$ cat src/rtl/hilo_unit_if.sv
// HI/LO unit bus: ALU write port, divide request, and the registered HI/LO result with divide status.
// The master side is the ALU/pipeline; the slave side is hilo_unit.
interface hilo_unit_if;
  logic        wr_en;
  logic [63:0] wr_data;
  logic        start_div;
  logic        div_signed;
  logic [31:0] dividend;
  logic [31:0] divisor;
  logic [63:0] hilo_q;
  logic        busy;
  logic        div_done;
  logic        div_by_zero;

  modport master (
    output wr_en, wr_data, start_div, div_signed, dividend, divisor,
    input  hilo_q, busy, div_done, div_by_zero
  );

  modport slave (
    input  wr_en, wr_data, start_div, div_signed, dividend, divisor,
    output hilo_q, busy, div_done, div_by_zero
  );
endinterface

$ cat src/rtl/hilo_unit.sv
// HI/LO register pair with optional iterative restoring divider, enabled by macro HILO_ITER_DIV_EN.
// Latency: write 1 cycle; divide result lands 34 cycles after the start edge.
// Backpressure: busy stalls the pipeline; wr_en and start_div are dropped while busy.
module hilo_unit (
  input logic        clk_cpu,
  input logic        reset,
  hilo_unit_if.slave bus
);

`ifdef HILO_ITER_DIV_EN
  typedef enum logic [1:0] {
    IDLE = 2'd0,
    CALC = 2'd1,
    FIX  = 2'd2
  } state_e;

  state_e      state_q, state_d;
  logic [63:0] hilo_dat_q, hilo_dat_d;
  logic [31:0] dvd_q, dvd_d;
  logic [31:0] dvs_q, dvs_d;
  logic [31:0] rem_q, rem_d;
  logic [31:0] quo_q, quo_d;
  logic        sgn_dvd_q, sgn_dvd_d;
  logic        sgn_dvs_q, sgn_dvs_d;
  logic        prime_q, prime_d;
  logic [4:0]  cnt_q, cnt_d;
  logic        done_q, done_d;
  logic        dbz_q, dbz_d;

  logic [32:0] shift_rem;
  logic [32:0] trial;
  logic [31:0] quo_fix;
  logic [31:0] rem_fix;

  always_comb begin
    state_d    = state_q;
    hilo_dat_d = hilo_dat_q;
    dvd_d      = dvd_q;
    dvs_d      = dvs_q;
    rem_d      = rem_q;
    quo_d      = quo_q;
    sgn_dvd_d  = sgn_dvd_q;
    sgn_dvs_d  = sgn_dvs_q;
    prime_d    = prime_q;
    cnt_d      = cnt_q;
    done_d     = 1'b0;
    dbz_d      = 1'b0;

    shift_rem = {rem_q, quo_q[31]};
    trial     = shift_rem - {1'b0, dvs_q};
    quo_fix   = (sgn_dvd_q ^ sgn_dvs_q) ? -quo_q : quo_q;
    rem_fix   = sgn_dvd_q ? -rem_q : rem_q;
    // Divide-by-zero returns an all-ones quotient regardless of signs.
    if (dvs_q == '0) begin
      quo_fix = '1;
    end

    case (state_q)
      IDLE: begin
        if (bus.wr_en) begin
          hilo_dat_d = bus.wr_data;
        end
        if (bus.start_div) begin
          sgn_dvd_d = bus.div_signed & bus.dividend[31];
          sgn_dvs_d = bus.div_signed & bus.divisor[31];
          dvd_d     = sgn_dvd_d ? -bus.dividend : bus.dividend;
          dvs_d     = sgn_dvs_d ? -bus.divisor : bus.divisor;
          cnt_d     = '0;
          prime_d   = 1'b1;
          state_d   = CALC;
        end
      end
      CALC: begin
        // First CALC cycle seeds the working registers; the next 32 are the divide steps.
        if (prime_q) begin
          rem_d   = '0;
          quo_d   = dvd_q;
          prime_d = 1'b0;
        end else begin
          if (shift_rem >= {1'b0, dvs_q}) begin
            rem_d = trial[31:0];
            quo_d = {quo_q[30:0], 1'b1};
          end else begin
            rem_d = shift_rem[31:0];
            quo_d = {quo_q[30:0], 1'b0};
          end
          cnt_d = cnt_q + 5'd1;
          if (cnt_q == 5'd31) begin
            state_d = FIX;
          end
        end
      end
      FIX: begin
        hilo_dat_d = {rem_fix, quo_fix};
        done_d     = 1'b1;
        dbz_d      = (dvs_q == '0);
        state_d    = IDLE;
      end
      default: begin
        state_d = IDLE;
      end
    endcase
  end

  always_ff @(posedge clk_cpu or negedge reset) begin
    if (!reset) begin
      state_q    <= IDLE;
      hilo_dat_q <= '0;
      dvd_q      <= '0;
      dvs_q      <= '0;
      rem_q      <= '0;
      quo_q      <= '0;
      sgn_dvd_q  <= 1'b0;
      sgn_dvs_q  <= 1'b0;
      prime_q    <= 1'b0;
      cnt_q      <= '0;
      done_q     <= 1'b0;
      dbz_q      <= 1'b0;
    end else begin
      state_q    <= state_d;
      hilo_dat_q <= hilo_dat_d;
      dvd_q      <= dvd_d;
      dvs_q      <= dvs_d;
      rem_q      <= rem_d;
      quo_q      <= quo_d;
      sgn_dvd_q  <= sgn_dvd_d;
      sgn_dvs_q  <= sgn_dvs_d;
      prime_q    <= prime_d;
      cnt_q      <= cnt_d;
      done_q     <= done_d;
      dbz_q      <= dbz_d;
    end
  end

  assign bus.hilo_q      = hilo_dat_q;
  assign bus.busy        = (state_q != IDLE);
  assign bus.div_done    = done_q;
  assign bus.div_by_zero = dbz_q;

`else
  // The ALU computes div/divu itself in this build, so only the write path remains.
  logic [63:0] hilo_dat_q, hilo_dat_d;
  logic        unused_div_inputs;

  assign unused_div_inputs = ^{bus.start_div, bus.div_signed, bus.dividend, bus.divisor};

  always_comb begin
    hilo_dat_d = hilo_dat_q;
    if (bus.wr_en) begin
      hilo_dat_d = bus.wr_data;
    end
  end

  always_ff @(posedge clk_cpu or negedge reset) begin
    if (!reset) begin
      hilo_dat_q <= '0;
    end else begin
      hilo_dat_q <= hilo_dat_d;
    end
  end

  assign bus.hilo_q      = hilo_dat_q;
  assign bus.busy        = 1'b0;
  assign bus.div_done    = 1'b0;
  assign bus.div_by_zero = 1'b0;
`endif

endmodule

$ cat src/flat_wrapper.sv
// flat-port wrapper written by rule: the top's interface ports become plain ports
module hilo_unit_flat 
  (clk_cpu, reset, bus_wr_en, bus_wr_data, bus_start_div, bus_div_signed, bus_dividend, bus_divisor, bus_hilo_q, bus_busy, bus_div_done, bus_div_by_zero);
  hilo_unit_if bus_i ();
  input logic clk_cpu;
  input logic reset;
  input wire logic [$bits(bus_i.wr_en)-1:0] bus_wr_en;
  input wire logic [$bits(bus_i.wr_data)-1:0] bus_wr_data;
  input wire logic [$bits(bus_i.start_div)-1:0] bus_start_div;
  input wire logic [$bits(bus_i.div_signed)-1:0] bus_div_signed;
  input wire logic [$bits(bus_i.dividend)-1:0] bus_dividend;
  input wire logic [$bits(bus_i.divisor)-1:0] bus_divisor;
  output wire logic [$bits(bus_i.hilo_q)-1:0] bus_hilo_q;
  output wire logic [$bits(bus_i.busy)-1:0] bus_busy;
  output wire logic [$bits(bus_i.div_done)-1:0] bus_div_done;
  output wire logic [$bits(bus_i.div_by_zero)-1:0] bus_div_by_zero;
  assign bus_i.wr_en = bus_wr_en;
  assign bus_i.wr_data = bus_wr_data;
  assign bus_i.start_div = bus_start_div;
  assign bus_i.div_signed = bus_div_signed;
  assign bus_i.dividend = bus_dividend;
  assign bus_i.divisor = bus_divisor;
  assign bus_hilo_q = bus_i.hilo_q;
  assign bus_busy = bus_i.busy;
  assign bus_div_done = bus_i.div_done;
  assign bus_div_by_zero = bus_i.div_by_zero;
  hilo_unit u_core (.clk_cpu(clk_cpu), .reset(reset), .bus(bus_i));
endmodule
$ cat config.mk
export PLATFORM = ihp-sg13g2
export DESIGN_NAME = hilo_unit_flat
export DESIGN_NICKNAME = d
export VERILOG_FILES = /design/src/rtl/hilo_unit_if.sv /design/src/rtl/hilo_unit.sv /design/src/flat_wrapper.sv
export SDC_FILE = /design/constraint.sdc
export NUM_CORES = 1
export LEC_CHECK = 0
export ABC_AREA = 1
export ABC_CLOCK_PERIOD_IN_PS = 800
export BUFFER_PORTS_ARGS = -buffer_cell sg13g2_buf_2
export CAP_MARGIN = 30
export CORE_MARGIN = 20
export CORE_UTILIZATION = 35
export DETAILED_ROUTE_END_ITERATION = 8
export HOLD_SLACK_MARGIN = 0.05
export PLACE_DENSITY = 0.68
export SYNTH_ARGS = -nofsm -noshare
export SYNTH_HDL_FRONTEND = slang
export SYNTH_SLANG_ARGS = --single-unit
export TNS_END_PERCENT = 50
$ cat constraint.sdc
create_clock -name clk_cpu -period 0.8 [get_ports clk_cpu]
set_input_delay 0.16 -clock clk_cpu [delete_from_list [all_inputs] [get_ports clk_cpu]]
set_output_delay 0.16 -clock clk_cpu [all_outputs]
set_load 0.02 [all_outputs]
==> impl_metrics.tcl, run 1 <==
set metrics [dict create \
    yosysTopAreaCell "dfrbpq_1" \
    slowest_delay_ns 0.19 \
    yosys-mux-area-fraction_pct 0 \
    worstPathCellList "buf_2" \
    num_vias 2460 \
    reg2reg_depth 3 \
    synth_top_area_share_pct 64.0 \
    path_clk_slew_ns 0.03 \
    clockBufferDepth 2 \
    power_frac_comb_pct 15.8 \
    ys_seq_elements 64 \
    wirelength_mm 13.0 \
    clock.fmax_mhz 1270 \
    synth_xor_xnor_area_share_pct 0 \
    wl_per_cell_um 25.2 \
    preCtsSetupSlack_ns 0.0291 \
    cap_violations 0 \
    grt_pass1_vias 2573 \
    synth_comb_area_leader "simple AND/OR/NAND/NOR gates" \
    std_cell_rows 30 \
    tightest_slew_ns 0.186 \
    netlist_area_sq_mm 0.00490 \
    ff_latch_area_sq_mm 0.00321 \
    coreArea_sq_mm 0.0134 \
    die_area_sq_mm 0.0251 \
    hold_depth 4 \
    grt.total_usage_pct 6.66 \
    synthTopCellsByArea "dfrbpq_1 64%, nand2_1 28%, buf_8 5.8%, buf_16 0.93%, buf_1 0.44%" \
    yosys.cell_types.count 7 \
    largest_register_ffs 64 \
    failed_checks "fanout limit" \
    dp_hpwl_mm 8.71 \
    setup_slack_ns 0.0141 \
    grt_overflow 0 \
    num_io_pins 200 \
    die_w_um 158 \
    cts_tree "built" \
    grt_setup_unrepaired "true" \
    p_sw_share_pct 17.7 \
    antenna_found_initial 0 \
    slowest_stage "dfrbpq_1" \
    p_per_area_mw_per_mm2 1000 \
    drv_fanout 1 \
    portBuffers 130 \
    multiInputGateArea_sq_mm 0.00139 \
    leakage_nw 408 \
    power.share.clock_pct 27.7 \
    cts-root-buf "buf_4" \
    cp-start-kind "flop" \
    arrival_ns 0.63 \
    min_from "bus_wr_en" \
    mostFrequentLayoutCells "192 x nand2_1, 92 x buf_2, 72 x buf_8, 64 x dlygate4sd3_1, 42 x dfrbpq_2" \
    htree_levels 4 \
    final_common_cell "nand2_1" \
    numCtsBuffers 17 \
    post-route-min-period_ns 0.786 \
    reg2reg_setup_slack_ns 0.30 \
    avgViaCountPerCell 4.77 \
    crit_fanout 2 \
    synth-compound-area-share_pct 0 \
    grt_pass1_wl_mm 18.0 \
    num_antenna_cells 0 \
    drive_above_1_share_pct 41.1 \
    finalCritPeriodShare_pct 98.2 \
    r2r_start "u_core.bus.hilo_q[52]" \
    yosysSeqAreaShare_pct 64.0 \
    crit_path_start "u_core.bus.hilo_q[62]" \
    cp_top_family "flip-flops" \
    worstReg2RegEnd "u_core.bus.hilo_q[52]" \
    switchingPower_w 0.00150 \
    maxSlewViolCount 0 \
    yosysWarnings 1 \
    p_seq_share_pct 56.5 \
    die_y_um 158 \
    setup_viol 0 \
    worst_setup_path_end_kind "output port" \
    syn_inst 274 \
    initial_core_util_pct 36.6 \
    wl_metal4_um 131 \
    avgSynthCellArea_sq_um 17.9 \
    gp_congestion 0.554 \
    required_ns 0.64 \
    ant_nets 0 \
    path_class "reg2out" \
    finalNetCount 651 \
    drtIter0Drc 105 \
    vdd_drop_max_mv 39.5 \
    drc 0 \
    synth-simple-area-share_pct 28.5 \
    hold_path.class "in2reg" \
    finalClockSkew_ns 0 \
    wl_metal3_mm 5.00 \
    clkLatencyLatePin_ns 0.32 \
    finalHoldViolations 0 \
    outcome "complete, but fails checks" \
    p_int_w 0.00697 \
    cts.sinks 64 \
    holdPathEnd "u_core.bus.hilo_q[21]" \
    cp_num_buf_inv 1 \
    finalPower_w 0.00848 \
    slew_headroom_pct 92.6 \
    wl_metal2_mm 7.85 \
    first_pass_iters 4 \
    syn2layout_area_growth_pct 72.7 \
    nWellTaps 0 \
    n_fill_cell 644 \
    grt_max_degree 17 \
]
==> power groups by stage <==
stage	logic (W)	registers (W)	clock network, W
after floorplan	0.000251	0.00487	0
after global placement	0.000856	0.00471	0
after detailed placement	0.000865	0.00472	0
after CTS	0.00107	0.00469	0.00242
after global routing	0.00143	0.00481	0.00252
final	0.00134	0.00479	0.00235
==> how the worst max path moves through the flow <==
stage	end	depth (start not counted)	slack, ns
floorplan	u_core.bus.hilo_q[10]	4	0.31
global placement	u_core.bus.hilo_q[60]	5	0.04
CTS	bus_hilo_q[39]	1	0.0005
global route	bus_hilo_q[25]	1	-0.03
detailed placement	u_core.bus.hilo_q[60]	5	0.03
finish	bus_hilo_q[62]	1	0.01
==> routing by layer <==
layer	up-vias	GRT usage, %	share of wire [%]
Metal1	1360	-	-
Metal2	1070	17.6	60
Metal3	30	9.91	39
Metal4	0	0	1.0
Metal5	-	0	0
==> final cells by class <==
type,instances,area share [%]
clock buffer,17,4.64
inverter,1,0.129
multi-input combinational,192,16.5
sequential,64,38.0
tie,3,0.258
timing repair buffer,239,40.5
==> kinds of logic (layout without fill, tap and decap cells) <==
kind of cell | count (synthesis) | in the layout
AND/OR/NAND/NOR | 192 | 192
flip-flops | 64 | 64
buffers and inverters | 17 | 257
other | 1 | 3
==> timing repair <==
action	CTS	global route
setup endpoints to repair	3	61
endpoints found under the hold margin	64	0
setup buffers	0	12
resized for setup	5	80
hold buffers	64	0
==> stage by stage <==
| step | setup TNS (ns) | utilization (%) | area (sq um) | hold WS, ns | cells |
|---|---|---|---|---|---|
| after floorplan | 0 | - | 4910 | 0.257 | 276 |
| after global placement | 0 | 46.5 | 6230 | 0.274 | 423 |
| after detailed placement | 0 | 46.5 | 6230 | 0.277 | 423 |
| after CTS | 0 | 57.6 | 7710 | 0.0962 | 504 |
| after global routing | -0.410 | 63.1 | 8460 | 0.0994 | 516 |
| final | 0 | 63.1 | 8460 | 0.107 | 516 |
==> cells in the mapped netlist (all sizes together) <==
library cell	n
inv	1
tielo	1
dfrbpq	64
buf	16
nand2	192
No activity file was read; power rests on OpenSTA's default activity.
==> run 2: changes to the inputs <==
Settings changed: ABC_CLOCK_PERIOD_IN_PS 800 to 900, CAP_MARGIN 30 to not set.
Clock period 0.8 ns to 0.9 ns, I/O delays scaled along.
==> run 2 against run 1 <==
The run still ends with fanout limit unresolved. First-iteration DRC count shrank 47%. Register-to-register slack improved by 0.18 ns. Non-clock buffer count down 7. Clock-buffer cell count unchanged. Die area did not move. Final cell count fell by 1.4%. Routed wire length shrank 7.0%. Clock skew unchanged. Sequential power fell by 13%. Critical path type is now in2reg.
==> impl_metrics.tcl, run 2 (same netlist as run 1, synthesis figures left out) <==
set metrics [dict create \
    syn2layout_area_growth_pct 56.2 \
    antenna_found_initial 0 \
    grt_overflow 0 \
    grt_setup_unrepaired "false" \
    ctsResizeCount 0 \
    tightest_slew_ns 0.192 \
    num_antenna_cells 0 \
    path_class "in2reg" \
    path_clk_slew_ns 0.03 \
    grt_pass1_vias 2626 \
    drv_fanout 1 \
    setup_viol 0 \
    setup_slack_ns 0.0639 \
    maxSlewViolCount 0 \
    grt.total_usage_pct 6.72 \
    post-route-min-period_ns 0.836 \
    finalHoldViolations 0 \
    wl_metal4_um 35 \
    crit_top_cell "nand2_1" \
    htree_levels 4 \
    wl_metal2_mm 7.10 \
    r2r_start "u_core.bus.hilo_q[17]" \
    die_area_sq_mm 0.0251 \
    nWellTaps 0 \
    required_ns 1.11 \
    cts-root-buf "buf_4" \
    drive_above_1_share_pct 33.4 \
    hold_path.class "in2async" \
    final_common_cell "nand2_1" \
    num_io_pins 200 \
    slew_headroom_pct 92.4 \
    cts_tree "built" \
    reg2reg_setup_slack_ns 0.48 \
    clockBufferDepth 2 \
    worst_setup_path_end_kind "flop" \
    wl_per_cell_um 23.7 \
    cp_top_family "buffers and inverters" \
    reg2reg_depth 2 \
    initial_core_util_pct 36.6 \
    std_cell_rows 30 \
    first_pass_iters 4 \
    setup_tns_ns 0 \
    finalCritPeriodShare_pct 92.9 \
    coreArea_sq_mm 0.0134 \
    largest_register_ffs 64 \
    finalPower_w 0.00721 \
    wirelength_mm 12.1 \
    outcome "complete, but fails checks" \
    worstPathCellList "dlygate4sd3_1 > buf_2 > inv_4 > buf_8 > buf_1 > nand2_1 > nand2_1" \
    cp_num_buf_inv 5 \
    clkLatencyLatePin_ns 0.33 \
    slowest_stage "dlygate4sd3_1" \
    avgViaCountPerCell 4.72 \
    finalClockSkew_ns 0 \
    drtIter0Drc 56 \
    ant_nets 0 \
    dpl_cell_area_sq_mm 0.00620 \
    die_w_um 158 \
    numCtsBuffers 17 \
    wl_metal3_mm 4.93 \
    cts.sinks 64 \
    preCtsSetupSlack_ns 0.102 \
    leakage_nw 429 \
    cap_violations 0 \
    worstReg2RegEnd "u_core.bus.hilo_q[17]" \
    num_vias 2405 \
    grt_max_degree 17 \
    vdd_drop_max_mv 20.2 \
    crit_fanout 7 \
    slowest_delay_ns 0.36 \
    clock.fmax_mhz 1200 \
    postLayoutCellArea_sq_mm 0.00765 \
    arrival_ns 1.05 \
    failed_checks "fanout limit" \
    finalNetCount 644 \
    grt_pass1_wl_mm 18.1 \
    dp_hpwl_mm 8.81 \
    drc 0 \
    whs_ns 0.0872 \
    cp-start-kind "primary input" \
    p_per_area_mw_per_mm2 942 \
    mostFrequentLayoutCells "192 x nand2_1, 138 x buf_2, 65 x dlygate4sd3_1, 64 x dfrbpq_1, 24 x buf_8" \
    gp_congestion 0.553 \
    die_y_um 158 \
    portBuffers 130 \
]
==> run 2: layer usage <==
metal	part of all wire, %	GRT usage (%)	vias to the layer above
Metal5	0	0	-
Metal4	0.29	0	0
Metal3	41	9.86	10
Metal2	59	18.0	1049
Metal1	-	-	1346
==> run 2: power breakdown <==
part / internal [W] / total, W / switching, W
logic: 0.000482 / 0.000921 / 0.000439
registers: 0.00408 / 0.00417 / 0.0000810
clock network: 0.00134 / 0.00212 / 0.000784
total: 0.00590 / 0.00721 / 0.00130
==> run 2: timing repair <==
action	4_1_cts	5_1_grt
setup buffers	0	0
hold endpoints to repair	64	1
hold buffers	64	1
==> run 2: final cells by class <==
| type | count | area (sq um) |
|---|---|---|
| clock buffer | 17 | 392 |
| fill | 720 | 5740 |
| inverter | 1 | 10.9 |
| multi-input combinational | 192 | 1390 |
| sequential | 64 | 3140 |
| tie | 3 | 21.8 |
| timing repair buffer | 232 | 2700 |
==> run 2: worst max-delay path by stage <==
stage / cells past startpoint / slack [ns] / from / to
2_1_floorplan: 4 / 0.39 / bus_wr_en / u_core.bus.hilo_q[10]
3_3_place_gp: 6 / 0.11 / bus_wr_en / u_core.bus.hilo_q[11]
3_5_place_dp: 6 / 0.10 / bus_wr_en / u_core.bus.hilo_q[11]
4_1_cts: 1 / 0.06 / u_core.bus.hilo_q[21] / bus_hilo_q[21]
5_1_grt: 1 / 0.009 / u_core.bus.hilo_q[19] / bus_hilo_q[19]
6_report: 7 / 0.06 / bus_wr_en / u_core.bus.hilo_q[11]
==> run 2: through the flow <==
stage,instances,utilization (%)
6_report,509,57.1
5_1_grt,509,57.1
4_1_cts,508,57.0
3_5_place_dp,427,46.3
3_3_place_gp,427,46.3
2_1_floorplan,276,-
==> run 3: changes to the inputs <==
Settings changed: CAP_MARGIN set to 5, CORE_ASPECT_RATIO set to 1.2.
==> run 3 against run 2 <==
The flow still finishes with violations (fanout limit). Clock power about the same. Power down 0.75%. Core utilization down 0.92 points. Cell area down 1.4%. Final cell count down 0.59%. Sequential power about the same. Global-route usage down 0.13 points. Critical path depth down 6. Critical path type is now reg2out. Largest cell class unchanged. Largest power group unchanged.
==> impl_metrics.tcl, run 3 (same netlist as run 1, synthesis figures left out) <==
set metrics [dict create \
    path_class "reg2out" \
    multiInputGateArea_sq_mm 0.00139 \
    grt_overflow 0 \
    p_per_area_mw_per_mm2 949 \
    drv_fanout 1 \
    final_common_cell "nand2_1" \
    wl_per_cell_um 23.8 \
    std_cell_rows 33 \
    initial_core_util_pct 36.5 \
    dp_hpwl_mm 8.82 \
    clockBufferDepth 2 \
    worstPathCellList "buf_2" \
    hold_path.class "in2async" \
    path_clk_slew_ns 0.03 \
    die_y_um 170 \
    n_fill_cell 731 \
    reg2reg_setup_slack_ns 0.48 \
    grt_max_degree 17 \
    first_pass_iters 4 \
    cap_violations 0 \
    finalCritPeriodShare_pct 91.0 \
    crit_fanout 2 \
    slew_headroom_pct 92.0 \
    largest_register_ffs 64 \
    postCtsSetupBuffers 0 \
    grt_pass1_vias 2552 \
    num_antenna_cells 0 \
    worst_setup_path_end_kind "output port" \
    finalHoldViolations 0 \
    avgViaCountPerCell 4.82 \
    antenna_found_initial 0 \
    numCtsBuffers 17 \
    num_io_pins 200 \
    worstReg2RegEnd "u_core.bus.hilo_q[41]" \
    mostFrequentLayoutCells "192 x nand2_1, 141 x buf_2, 64 x dlygate4sd3_1, 64 x dfrbpq_1, 21 x buf_8" \
    cp-start-kind "flop" \
    cts_tree "built" \
    cts.sinks 64 \
    die_area_sq_mm 0.0251 \
    syn2layout_area_growth_pct 54.0 \
    whs_ns 0.168 \
    ff_latch_area_sq_mm 0.00314 \
    finalPower_w 0.00715 \
    finalClockSkew_ns 0 \
    grt.total_usage_pct 6.59 \
    arrival_ns 0.64 \
    ant_nets 0 \
    nWellTaps 0 \
    num_vias 2440 \
    grt_pass1_wl_mm 17.7 \
    drive_above_1_share_pct 32.6 \
    required_ns 0.72 \
    clock.fmax_mhz 1220 \
    maxSlewViolCount 0 \
    gp_congestion 0.551 \
    drc 0 \
    coreArea_sq_mm 0.0134 \
    ctsResizeCount 0 \
    die_w_um 148 \
    tightest_slew_ns 0.201 \
    wirelength_mm 12.0 \
    vdd_drop_max_mv 16.7 \
    cts-root-buf "buf_4" \
    clkLatencyLatePin_ns 0.33 \
    cts_hold_buf 64 \
    failed_checks "fanout limit" \
    outcome "complete, but fails checks" \
    portBuffers 130 \
    drtIter0Drc 82 \
    setup_viol 0 \
    reg2reg_depth 2 \
    cp_num_buf_inv 1 \
    leakage_nw 430 \
    cp_top_family "flip-flops" \
    grt_setup_unrepaired "false" \
    setup_tns_ns 0 \
    slowest_delay_ns 0.20 \
    r2r_start "u_core.bus.hilo_q[41]" \
    post-route-min-period_ns 0.819 \
    slowest_stage "dfrbpq_1" \
    finalNetCount 641 \
    htree_levels 4 \
]
-- run 3: cell types whose count changed in the layout (fill, tap and decap cells not counted), sizes merged --
cell	change
buf	-2
dlygate4sd3	-1
-- run 3: stage by stage --
stage                     cell area, sq um  utilization [%]  setup WS (ns)  instances
after CTS                             7540             56.2         0.0596        506
after global placement                6100             45.5         0.0514        425
final                                 7540             56.2         0.0812        506
after floorplan                       4910                -          0.387        276
after global routing                  7540             56.2         0.0200        506
after detailed placement              6100             45.5         0.0510        425
-- run 3: area by class of cell --
type | count | share of cell area (%)
timing repair buffer | 229 | 34.3
multi-input combinational | 192 | 18.5
inverter | 1 | 0.144
sequential | 64 | 41.6
clock buffer | 17 | 5.20
tie | 3 | 0.289
-- run 3: power by group --
group          switching [W]  internal (W)  total, W
combinational       0.000440      0.000462  0.000903
clock               0.000751       0.00134   0.00209
sequential         0.0000790       0.00408   0.00416
-- run 3: routing by layer --
layer   up-vias  wire length [um]  global-route usage [%]
Metal2     1089              7000                    17.7
Metal5        -                 0                       0
Metal1     1341                 -                       -
Metal4        0                31                       0
Metal3       10              5010                    9.69
-- run 3: worst max path at each step --
stage,from,end,slack (ns),depth (start not counted)
2_1_floorplan,bus_wr_en,u_core.bus.hilo_q[10],0.39,4
3_3_place_gp,bus_wr_en,u_core.bus.hilo_q[39],0.05,5
3_5_place_dp,bus_wr_en,u_core.bus.hilo_q[39],0.05,5
4_1_cts,u_core.bus.hilo_q[11],bus_hilo_q[11],0.06,1
5_1_grt,u_core.bus.hilo_q[41],bus_hilo_q[41],0.02,1
6_report,u_core.bus.hilo_q[11],bus_hilo_q[11],0.08,1
